$ cat config.mk
export PLATFORM = asap7
export DESIGN_NAME = serial_sub
export DESIGN_NICKNAME = d
export VERILOG_FILES = /design/src/rtl/serial_sub_pkg.sv /design/src/rtl/fs_cell.sv /design/src/rtl/serial_sub.sv
export SDC_FILE = /design/constraint.sdc
export NUM_CORES = 1
export LEC_CHECK = 0
export BUFFER_PORTS_ARGS = -buffer_cell BUFx4_ASAP7_75t_R
export CELL_PAD_IN_SITES_DETAIL_PLACEMENT = 1
export CELL_PAD_IN_SITES_GLOBAL_PLACEMENT = 1
export CORE_MARGIN = 1
export CORE_UTILIZATION = 39
export CORNER = TC
export DETAILED_ROUTE_END_ITERATION = 8
export PLACE_DENSITY_LB_ADDON = 0.08
export REMOVE_ABC_BUFFERS = 1
export SYNTH_ARGS = -nofsm -noshare
export SYNTH_HDL_FRONTEND = slang
export SYNTH_HIERARCHICAL = 1
export SYNTH_MINIMUM_KEEP_SIZE = 0
export SYNTH_SLANG_ARGS = --single-unit
$ cat constraint.sdc
# times in ps, capacitances in fF
create_clock -name clk -period 200 [get_ports clk]
set_input_delay 30 -clock clk [delete_from_list [all_inputs] [get_ports clk]]
set_output_delay 30 -clock clk [all_outputs]
set_load 1 [all_outputs]
$ cat src/rtl/serial_sub_pkg.sv
// rtl/serial_sub_pkg.sv - shared FSM state type and reset values for serial_sub
package serial_sub_pkg;

    typedef enum logic [1:0] {
        IDLE = 2'd0,
        RUN  = 2'd1,
        DONE = 2'd2
    } state_e;

    localparam state_e RST_STATE = IDLE;
    localparam logic   RST_BIT   = 1'b0;

endpackage

$ cat src/rtl/fs_cell.sv
// rtl/fs_cell.sv - one-bit full subtractor: d = a - b - bin, bout = borrow out
module fs_cell (
    input  logic a,
    input  logic b,
    input  logic bin,
    output logic d,
    output logic bout
);

    assign d    = a ^ b ^ bin;
    assign bout = (~a & b) | (~a & bin) | (b & bin);

endmodule

$ cat src/rtl/serial_sub.sv
// rtl/serial_sub.sv - bit-serial subtractor, LSB first, one bit per cycle
// Optional SERIAL_SUB_SAT_EN clamps an underflowing result to zero.
module serial_sub
    import serial_sub_pkg::*;
#(
    parameter int WIDTH = 8
) (
    input  logic             clk,
    input  logic             rst,
    input  logic             in_valid,
    output logic             in_ready,
    input  logic [WIDTH-1:0] a,
    input  logic [WIDTH-1:0] b,
    input  logic             bin,
    output logic             out_valid,
    input  logic             out_ready,
    output logic [WIDTH-1:0] diff,
    output logic             borrow,
    output logic             zero
);

    localparam int CW = (WIDTH > 1) ? $clog2(WIDTH) : 1;
    localparam logic [CW-1:0] LAST_BIT = CW'(WIDTH - 1);

    state_e           state_q, state_d;
    logic [WIDTH-1:0] a_q, a_d;
    logic [WIDTH-1:0] b_q, b_d;
    logic             br_q, br_d;
    logic [CW-1:0]    cnt_q, cnt_d;
    logic [WIDTH-1:0] diff_q, diff_d;
    logic             borrow_q, borrow_d;
    logic             zero_q, zero_d;

    logic             d_bit;
    logic             bout_bit;
    logic [WIDTH-1:0] res_next;

    fs_cell u_cell (
        .a    (a_q[0]),
        .b    (b_q[0]),
        .bin  (br_q),
        .d    (d_bit),
        .bout (bout_bit)
    );

    // The minuend register doubles as the result accumulator: each cycle the
    // consumed LSB falls off and the new difference bit enters at the MSB.
    always_comb begin
        res_next            = a_q >> 1;
        res_next[WIDTH-1]   = d_bit;

        state_d  = state_q;
        a_d      = a_q;
        b_d      = b_q;
        br_d     = br_q;
        cnt_d    = cnt_q;
        diff_d   = diff_q;
        borrow_d = borrow_q;
        zero_d   = zero_q;

        case (state_q)
            IDLE: begin
                if (in_valid) begin
                    a_d     = a;
                    b_d     = b;
                    br_d    = bin;
                    cnt_d   = '0;
                    state_d = RUN;
                end
            end
            RUN: begin
                a_d   = res_next;
                b_d   = b_q >> 1;
                br_d  = bout_bit;
                cnt_d = cnt_q + 1'b1;
                if (cnt_q == LAST_BIT) begin
                    state_d  = DONE;
                    borrow_d = bout_bit;
`ifdef SERIAL_SUB_SAT_EN
                    diff_d   = bout_bit ? '0 : res_next;
`else
                    diff_d   = res_next;
`endif
                    zero_d   = (diff_d == '0);
                end
            end
            DONE: begin
                if (out_ready) begin
                    state_d = IDLE;
                end
            end
            default: state_d = RST_STATE;
        endcase
    end

    always_ff @(posedge clk) begin
        if (rst) begin
            state_q  <= RST_STATE;
            a_q      <= '0;
            b_q      <= '0;
            br_q     <= RST_BIT;
            cnt_q    <= '0;
            diff_q   <= '0;
            borrow_q <= RST_BIT;
            zero_q   <= RST_BIT;
        end else begin
            state_q  <= state_d;
            a_q      <= a_d;
            b_q      <= b_d;
            br_q     <= br_d;
            cnt_q    <= cnt_d;
            diff_q   <= diff_d;
            borrow_q <= borrow_d;
            zero_q   <= zero_d;
        end
    end

    assign in_ready  = (state_q == IDLE);
    assign out_valid = (state_q == DONE);
    assign diff      = diff_q;
    assign borrow    = borrow_q;
    assign zero      = zero_q;

endmodule

==> metrics.md, run 1 <==
| Metric | Value |
|---|---|
| CP top delay family | flip-flops |
| Least-Margin Pin Slew | 55.6 ps |
| Clock buffer depth | 2 |
| Residual overflow from global routing | 0 |
| Drt via density | 6.20 |
| Worst-skew pair later-pin latency | 51 ps |
| CP max stage cell | DFFHQNx1 |
| Die ar. | 93.1 um2 |
| Nets@finish | 267 |
| Cells along the critical path | INVx2 > INVx3 > FAx1 > BUFx3 > INVx2 > AND4x1 > AO21x1 |
| Setup ws final | -27.3 ps |
| Fill cell count | 422 |
| Clk sink count | 32 |
| Fmax | 4.40 GHz |
| Hold Crit Class | primary input to flip-flop |
| Post-synthesis compound-gate area fraction | 0.294 |
| Slowest stage delay, CP | 57 ps |
| RD Place Congestion | 0.540 |
| Run status | finished with violations |
| Pwr dens | 12900 nW/um2 |
| Simple-gate portion of the synthesized area | 0.183 |
| Commonest non-fill, non-tap cell in the layout | DFFHQNx1 |
| Post-synthesis instance total | 180 |
| CP max FO | 3 |
| Mean post-synth cell area | 0.127 um2 |
| Req. time, crit path | 239 ps |
| H-tree depth | 2 |
| First-pass GRT wire length | 871 um |
| Vias in the first global route | 1923 |
| Xor and xnor area share after synthesis | 0 |
| Worst-path clk slew | 30 ps |
| YS warnings | 33 |
| DR WL/cell | 1.82 um |
| Crit path DAT | 267 ps |
| Max_cap viols | 0 |
| Synth cell types | 23 |
| DRC | 0 |
| Slew headroom | 0.826 |
| Synthesis-to-finish area growth | 40.8% |
| Chip width | 9.65 um |
| Static Leak | 34.1 nW |
| Hold buffers post-CTS | 0 |
| Largest net degree at the start of global routing | 21 |
| Diodes inserted | 0 |
| Most frequent cells in the layout | DFFHQNx1, BUFx4, OA21x2 |
| Failing checks | negative setup slack |
| Fin util | 0.559 |
| Post-route ant nets | 0 |
| Startpoint types | flip-flop |
| Height of the die | 9.65 um |
| Pins over their slew limit | 0 |
| Number of DRC markers in iteration 0 | 39 |
| RSZ-0062 raised after global routing | yes |
| Adder-cell share of the synthesized area | 0.00894 |
| Port bufs | 32 |
| DRT Pass-1 Iters | 2 |
| DP HPWL | 390 um |
| Synthesized area | 22.8 um2 |
| GRT Total Usage | 0.0771 |
| Share of cells above drive strength 1 | 0.539 |
| CP Capture Type | flip-flop |
| Layout Skew | 3.55 ps |
| Main combinational cell family by area after synthesis | compound AO/OA/AOI/OAI gates |
| Worst Path Class, Setup | flip-flop to flip-flop |
| CP dominant cell by count | INVx2 |
| Starting Density | 0.397 |
| Final Hold Vio Count | 0 |
| CP Buf/Inv Count | 4 |
| Final Power | 0.415 mW |
| Post-synthesis sequential area ratio | 0.409 |
| Boundary pin count | 33 |
| Final setup violation count | 32 |
| Final Critical Period | 227 ps |
| #FFs+latches synth | 32 |
| CTS tree | done |
| CTS Buf Count | 5 |
| CTS root buf | BUFx2 |
| Final WL | 549 um |
| Period utilisation layout | 1.14 |
| CORE AREA | 57.6 um2 |
| Vias | 1865 |
| Num rows | 28 |
| Maximum VDD drop | 2790 uV |
| Dpl ws | -34.3 ps |
[synthesized netlist by cell type]
cell type	n	area (um2)
AOI21x1	2	0.233
AND3x1	13	1.14
AND2x2	4	0.350
FAx1	1	0.204
AO21x1	11	0.962
DFFHQNx1	32	9.33
OR2x2	1	0.0875
AND4x1	3	0.306
OA21x2	26	2.65
AO32x1	1	0.117
OR3x1	11	0.962
NOR2x1	5	0.437
OR4x1	1	0.102
AOI221x1	6	1.22
BUFx6f	2	0.292
INVx2	1	0.0583
OAI21x1	1	0.117
INVx3	2	0.146
OA211x2	12	1.40
NAND2x1	9	0.787
INVx1	25	1.09
BUFx2	9	0.656
BUFx3	2	0.175
[cell families after synthesis]
logic type,count (synthesis)
AO/OA/AOI/OAI,59
AND/OR/NAND/NOR,47
buffers and inverters,41
flip-flops,32
adder cells (fa/ha/maj),1
[state kept, by name, indices dropped and copies added, names as in the netlist]
| signal | count |
|---|---|
| zero | 1 |
| diff | 8 |
| cnt_q | 3 |
| b_q | 8 |
| state_q | 2 |
| borrow | 1 |
| br_q | 1 |
| a_q | 8 |
[through the flow]
step | hold WS [ps] | std cells | TNS [ps] | instance area (um2)
2_1_floorplan | 24.7 | 167 | -1776 | 21.7
3_3_place_gp | 60.9 | 279 | -286 | 29.1
3_5_place_dp | 60.6 | 279 | -338 | 29.1
4_1_cts | 6.56 | 300 | -429 | 31.6
5_1_grt | 5.83 | 301 | -600 | 32.1
6_report | 8.43 | 301 | -445 | 32.1
[layout make-up]
cell class              instances  area [um2]  area share
multi-input cells             109        11.6       0.361
flip-flops and latches         32        9.33       0.290
repair buffers                 69        7.52       0.234
well taps                      56        1.63      0.0508
inverters                      28        1.41      0.0440
clock buffers                   7       0.642      0.0200
[worst reg2reg max path, stage delays in order, from the launching register on]
cell and delay [ps]:
DFFHQNx1 57, INVx2 15, INVx3 8, FAx1 51, BUFx3 28, INVx2 8, AND4x1 30, AO21x1 20
[where the power goes]
part / internal [mW] / total [mW] / switching [mW]
clock network: 0.0513 / 0.115 / 0.0632
logic: 0.0527 / 0.0947 / 0.0420
registers: 0.200 / 0.206 / 0.00601
[worst paths after layout]
check | from | endpoint | slack (ps) | depth (start not counted)
worst max register to register | a_q[0] | zero | -27 | 7
worst min-delay path | out_ready | state_q[1] | 8 | 3
worst min register to register | b_q[4] | b_q[4] | 60 | 1
worst max-delay path | a_q[0] | zero | -27 | 7
[repair_timing]
| item | 4_1_cts | 5_1_grt |
|---|---|---|
| pin swaps | 18 | 16 |
| setup buffers | 8 | 1 |
| setup endpoints to repair | 33 | 34 |
| gates resized for setup | 20 | 17 |
| gates cloned | 6 | 0 |
[per-layer routing]
layer	routed length, um	vias up	GRT usage
M1	-	746	-
M2	190	1026	0.141
M3	298	73	0.173
M4	37	20	0.0313
M5	23	0	0.0265
M6	0	0	0
M7	0	-	0
Power figures use the tool's default switching activity.
==> run 2, diff against run 1 <==
- ABC_AREA: unset -> 1
- CORE_UTILIZATION: 39 -> 40
- SLEW_MARGIN: unset -> 20
==> run 2 against run 1 <==
Net effect:
- the run still ends with negative setup slack unresolved
- fmax is 4.5% lower
- via count is 4.0% lower
- sequential share of layout area is 0.42 points lower
- clock skew is 0.12 ps lower
- count of clock-buffer cells in the layout is 2 lower
- wire length is 10% lower
- utilization is 3.0 points lower
- final cell count is 3.7% higher
- largest cell class unchanged
==> metrics.md, run 2 <==
| Metric | Value |
|---|---|
| Dpl cell area | 30.3 um2 (was 29.1 um2) |
| Max_cap viols | 0 (unchanged) |
| Fmax | 4.20 GHz (was 4.40 GHz) |
| Pins over their slew limit | 0 (unchanged) |
| Dpl ws | -40.5 ps (was -34.3 ps) |
| Layout Skew | 3.42 ps (was 3.55 ps) |
| Final Hold Vio Count | 0 (unchanged) |
| DP HPWL | 344 um (was 390 um) |
| #FFs+latches synth | 32 (unchanged) |
| Chip width | 9.92 um (was 9.65 um) |
| Least-Margin Pin Slew | 78.8 ps (was 55.6 ps) |
| Slowest stage delay, CP | 76 ps (was 57 ps) |
| CORE AREA | 61.7 um2 (was 57.6 um2) |
| Synth async-reset ratio | 0 (unchanged) |
| Leading area contributor after synthesis | DFFHQNx1 (unchanged) |
| Synth top area share | 0.371 (was 0.409) |
| Boundary pin count | 33 (unchanged) |
| CP max stage cell | FAx1 (was DFFHQNx1) |
| Vias in the first global route | 1861 (was 1923) |
| Clk sink count | 32 (unchanged) |
| CTS Buf Count | 5 (unchanged) |
| Worst-skew pair later-pin latency | 49 ps (was 51 ps) |
| Most frequent cells in the layout | DFFHQNx1, BUFx4, AOI21x1 (was DFFHQNx1, BUFx4, OA21x2) |
| Cells along the critical path | INVx1 > FAx1 > NOR2x1 > NAND2x1 > NOR2x1 > NAND2x1 > AOI21x1 (was INVx2 > INVx3 > FAx1 > BUFx3 > INVx2 > AND4x1 > AO21x1) |
| CTS tree | done (unchanged) |
| Run status | finished with violations (unchanged) |
| GRT Total Usage | 0.0627 (was 0.0771) |
| Synthesis-to-finish area growth | 29.8% (was 40.8%) |
| Crit path DAT | 275 ps (was 267 ps) |
| Post-synthesis instance total | 201 (was 180) |
| RSZ-0062 raised after global routing | yes (unchanged) |
| Largest net degree at the start of global routing | 22 (was 21) |
| Nets@finish | 278 (was 267) |
| Req. time, crit path | 237 ps (was 239 ps) |
| Mean post-synth cell area | 0.125 um2 (was 0.127 um2) |
| Final WL | 493 um (was 549 um) |
| Top cells by area, synth | DFFHQNx1, AOI21x1, NAND2x1, OA21x2, AO21x1 (was DFFHQNx1, OA21x2, OA211x2, AOI221x1, AND3x1) |
| Synthesized area | 25.1 um2 (was 22.8 um2) |
| Startpoint types | flip-flop (unchanged) |
| Residual overflow from global routing | 0 (unchanged) |
| YS warnings | 33 (unchanged) |
| Worst-path clk slew | 27 ps (was 30 ps) |
| Cell area after layout | 32.6 um2 (was 32.1 um2) |
| Vias | 1790 (was 1865) |
| Starting Density | 0.407 (was 0.397) |
| Post-synthesis sequential area ratio | 0.371 (was 0.409) |
| Top-count cell post-synth | DFFHQNx1 (unchanged) |
| Top FF cell, synth | DFFHQNx1 (unchanged) |
| Maximum VDD drop | 2620 uV (was 2790 uV) |
| Share of cells above drive strength 1 | 0.406 (was 0.539) |
| DRT Pass-1 Iters | 2 (unchanged) |
| Height of the die | 9.92 um (was 9.65 um) |
| Worst Path Class, Setup | flip-flop to flip-flop (unchanged) |
| Number of DRC markers in iteration 0 | 13 (was 39) |
| CP top delay family | adder cells (was flip-flops) |
| Final setup violation count | 21 (was 32) |
| DR WL/cell | 1.58 um (was 1.82 um) |
| Slew headroom | 0.754 (was 0.826) |
| Synth cell types | 22 (was 23) |
| Hold buffers post-CTS | 0 (unchanged) |
| Setup ws final | -38.0 ps (was -27.3 ps) |
| H-tree depth | 2 (unchanged) |
| First-pass GRT wire length | 796 um (was 871 um) |
| RD Place Congestion | 0.507 (was 0.540) |
| Drt via density | 5.74 (was 6.20) |
| Failing checks | negative setup slack (unchanged) |
| Period utilisation layout | 1.19 (was 1.14) |
| Clock buffer depth | 2 (unchanged) |
| Final Critical Period | 238 ps (was 227 ps) |
| Diodes inserted | 0 (unchanged) |
| CP max FO | 3 (unchanged) |
| Commonest non-fill, non-tap cell in the layout | DFFHQNx1 (unchanged) |
| Fill cell count | 460 (was 422) |
| Final Power | 0.410 mW (was 0.415 mW) |
| Hold Crit Class | primary input to flip-flop (unchanged) |
| Synth top cells by count | DFFHQNx1, AOI21x1, NAND2x1 (was DFFHQNx1, OA21x2, INVx1) |
| DRC | 0 (unchanged) |
| CTS root buf | BUFx2 (unchanged) |
| Pwr dens | 12600 nW/um2 (was 12900 nW/um2) |
| Die ar. | 98.5 um2 (was 93.1 um2) |
| Post-route ant nets | 0 (unchanged) |
| Static Leak | 30.6 nW (was 34.1 nW) |
| Port bufs | 32 (unchanged) |
| CP Buf/Inv Count | 1 (was 4) |
| CP Capture Type | flip-flop (unchanged) |
| Num rows | 29 (was 28) |
-- run 2: cell count changes in the layout (fill, tap and decap cells not counted), moves of 6 or more --
| cell | before | now |
|---|---|---|
| AND3x1 | 13 | 5 |
| AO21x1 | 11 | 17 |
| BUFx6f | 17 | 10 |
| OA21x2 | 27 | 20 |
| OA211x2 | 12 | 1 |
| OR3x1 | 11 | 0 |
| NAND2x1 | 8 | 27 |
| OAI21x1 | 2 | 11 |
| AOI221x1 | 6 | 0 |
| AOI21x1 | 2 | 28 |
-- run 2: metrics by stage --
step | cells | util | setup TNS [ps] | hold WS (ps)
6_report | 312 | 0.528 | -232 | 7.49
5_1_grt | 312 | 0.528 | -441 | 5.37
4_1_cts | 306 | 0.514 | -105 | 5.80
3_5_place_dp | 293 | 0.491 | -91.3 | 63.5
3_3_place_gp | 293 | 0.491 | -74.7 | 63.0
2_1_floorplan | 188 | - | -2152 | 24.7
-- run 2: layout make-up --
type | count | area (um2) | share of cell area
multi-input cells | 128 | 13.3 | 0.409
inverters | 29 | 1.40 | 0.0429
well taps | 58 | 1.69 | 0.0519
clock buffers | 5 | 0.365 | 0.0112
repair buffers | 60 | 6.50 | 0.199
flip-flops and latches | 32 | 9.33 | 0.286
-- run 2: routing by layer --
layer  routed length (um)  global-route usage  vias to the layer above
M1                      -                   -                      751
M2                    186               0.125                      961
M3                    260               0.132                       54
M4                     28              0.0248                       24
M5                     17              0.0224                        0
M6                      0                   0                        0
M7                      0                   0                        -
-- run 2: final timing paths --
check        slack, ps  cells past startpoint  endpoint  startpoint
max                -38                      7      zero        br_q
min                  7                      3    a_q[7]        a[7]
max reg2reg        -38                      7      zero        br_q
min reg2reg         62                      3   diff[2]     diff[2]
-- run 2: cells by family after synthesis --
logic type | after synthesis | share of synthesized area
AOI/OAI and AO/OA | 77 | 0.326
and+or+nand+nor | 49 | 0.181
buffers and inverters | 42 | 0.113
DFF | 32 | 0.371
adders and majority gates | 1 | 0.00813
-- run 2: timing repair --
action | in CTS | in global routing
setup buffers | 8 | 3
cloned | 0 | 3
endpoints found under the setup margin | 10 | 30
endpoints found under the hold margin | 0 | 0
pin swaps | 4 | 11
resized for setup | 7 | 12
-- run 2: power breakdown --
part	total, mW	internal, mW	switching, mW
Combinational	0.118	0.0613	0.0562
Sequential	0.209	0.202	0.00796
Clock	0.0829	0.0258	0.0571
-- run 2: worst min-delay path: stages --
cell and delay (ps):
BUFx4 23, AOI21x1 12, AOI21x1 9
==> run 3, diff against run 2 <==
- CORE_ASPECT_RATIO: unset -> 1.4
- clock period: 200 -> 210 ps (I/O delays scaled with it)
==> run 3 against run 2 <==
Net effect:
- the run still ends with negative setup slack unresolved
- final cell count is 5.4% higher
- combinational power up 11%
- die area is 0.46% higher
- clock skew increased by 0.59 ps
- sequential cell count unchanged
- first-iteration DRC count shrank 23%
- sequential share of layout area shrank 1.8 points
- sequential power fell by 4%
- utilization increased by 4.4 points
- worst hold slack gained 1.2 ps
- total power rose by 5.8%
- count of clock-buffer cells in the layout is 3 higher
- critical path type unchanged
==> metrics.md, run 3 (synthesis results as in run 2) <==
| Metric | Value |
|---|---|
| Worst-path clk slew | 30 ps (was 27 ps) |
| Vias in the first global route | 1958 (was 1861) |
| Drt via density | 5.64 (was 5.74) |
| Fill cell count | 456 (was 460) |
| CTS Buf Count | 5 (unchanged) |
| Min Hold Slack | 8.68 ps (was 7.49 ps) |
| Crit path DAT | 277 ps (was 275 ps) |
| Starting Density | 0.412 (was 0.407) |
| Chip width | 8.70 um (was 9.92 um) |
| Max_cap viols | 0 (unchanged) |
| Fmax | 4.20 GHz (about the same) |
| Num rows | 34 (was 29) |
| Port bufs | 32 (unchanged) |
| Diodes inserted | 0 (unchanged) |
| Dpl ws | -24.0 ps (was -40.5 ps) |
| Pwr dens | 12400 nW/um2 (was 12600 nW/um2) |
| Register area | 9.35 um2 (was 9.33 um2) |
| Number of DRC markers in iteration 0 | 10 (was 13) |
| Boundary pin count | 33 (unchanged) |
| Final setup violation count | 27 (was 21) |
| H-tree depth | 2 (unchanged) |
| CTS tree | done (unchanged) |
| RSZ-0062 raised after global routing | yes (unchanged) |
| Fin util | 0.573 (was 0.528) |
| Crit. Startpoint | a_q[0] (was br_q) |
| DRT Pass-1 Iters | 2 (unchanged) |
| Most frequent cells in the layout | DFFHQNx1, BUFx4, AOI21x1 (unchanged) |
| Maximum VDD drop | 2710 uV (was 2620 uV) |
| Clock buffer depth | 2 (unchanged) |
| Clk sink count | 32 (unchanged) |
| Final Critical Period | 238 ps (about the same) |
| Residual overflow from global routing | 0 (unchanged) |
| Req. time, crit path | 248 ps (was 237 ps) |
| Final Hold Vio Count | 0 (unchanged) |
| Run status | finished with violations (unchanged) |
| Synthesis-to-finish area growth | 39.0% (was 29.8%) |
| GRT Total Usage | 0.0661 (was 0.0627) |
| Largest net degree at the start of global routing | 21 (was 22) |
| Setup ws final | -28.3 ps (was -38.0 ps) |
| DRC | 0 (unchanged) |
| Multi-input combinational cell area | 13.7 um2 (was 13.3 um2) |
| Commonest non-fill, non-tap cell in the layout | DFFHQNx1 (unchanged) |
| Height of the die | 11.4 um (was 9.92 um) |
| Hold Crit Class | primary input to flip-flop (unchanged) |
| Static Leak | 33.6 nW (was 30.6 nW) |
| Post-route ant nets | 0 (unchanged) |
| First-pass GRT wire length | 827 um (was 796 um) |
| CP Capture Type | flip-flop (unchanged) |
| DR WL/cell | 1.64 um (was 1.58 um) |
| CORE AREA | 61.0 um2 (was 61.7 um2) |
| Pins over their slew limit | 0 (unchanged) |
| Period utilisation layout | 1.13 (was 1.19) |
| Dpl cell area | 30.3 um2 (about the same) |
| R2r setup slk | -28 ps (was -38 ps) |
| Cell area after layout | 34.9 um2 (was 32.6 um2) |
| CP max FO | 2 (was 3) |
| Nets@finish | 282 (was 278) |
| Startpoint types | flip-flop (unchanged) |
| Layout Skew | 4.01 ps (was 3.42 ps) |
| Worst Path Class, Setup | flip-flop to flip-flop (unchanged) |
| Final WL | 541 um (was 493 um) |
| CTS root buf | BUFx2 (unchanged) |
| Slew headroom | 0.829 (was 0.754) |
| Final Power | 0.434 mW (was 0.410 mW) |
| Hold buffers post-CTS | 0 (unchanged) |
| Share of cells above drive strength 1 | 0.441 (was 0.406) |
| Failing checks | negative setup slack (unchanged) |
| Crit Reg-Reg Startpoint | a_q[0] (was br_q) |
| Worst-skew pair later-pin latency | 52 ps (was 49 ps) |
| Min-Delay Startpoint | a[7] (unchanged) |
| DP HPWL | 373 um (was 344 um) |
| Die ar. | 98.9 um2 (was 98.5 um2) |
| RD Place Congestion | 0.488 (was 0.507) |
| Vias | 1855 (was 1790) |
| Least-Margin Pin Slew | 54.8 ps (was 78.8 ps) |
[run 3: cell types whose count changed in the layout (fill, tap and decap cells not counted), sizes merged]
cell and change:
BUF +7
[run 3: layout make-up]
class                           count  share of cell area
Clock buffer                        8              0.0180
Inverter                           29              0.0392
Multi-Input combinational cell    128               0.394
Sequential cell                    32               0.268
Tap cell                           68              0.0568
Timing Repair Buffer               64               0.225
[run 3: worst paths after layout]
path | to | depth (start not counted)
setup / recovery | a_q[7] | 8
hold / removal | a_q[7] | 3
setup reg to reg | a_q[7] | 8
hold reg to reg | diff[3] | 3
[run 3: metal layers]
layer  share of wire  vias to the layer above  wire length [um]  track usage
M6                 0                        0                 0            0
M7                 0                        -                 0            0
M2              0.34                     1012               186        0.113
M5             0.041                        0                22       0.0283
M4             0.050                       23                27       0.0219
M3              0.56                       59               304        0.156
M1                 -                      761                 -            -
[run 3: metrics by stage]
stage / std cells / setup TNS [ps]
after detailed placement: 300 / -43.4
after floorplan: 188 / -1834
after global routing: 329 / -411
final: 329 / -222
after CTS: 312 / -155
after global placement: 300 / -30.6
[run 3: repair_timing]
item,4_1_cts,5_1_grt
setup buffers,4,14
gates resized for setup,10,32
pin swaps,11,13
cloned,0,3
hold endpoints to repair,0,0
setup endpoints to repair,9,30
[run 3: power breakdown]
group | internal, mW | total (mW) | switching, mW
clock | 0.0421 | 0.103 | 0.0605
combinational | 0.0716 | 0.131 | 0.0595
sequential | 0.192 | 0.200 | 0.00801
total | 0.305 | 0.434 | 0.128
[run 3: critical path, cell delays in order, from the launching register on]
cell	delay (ps)
DFFHQNx1	59
INVx1	16
INVx3	10
FAx1	46
BUFx3	25
BUFx3	18
AND3x1	26
AOI21x1	13
AOI21x1	12
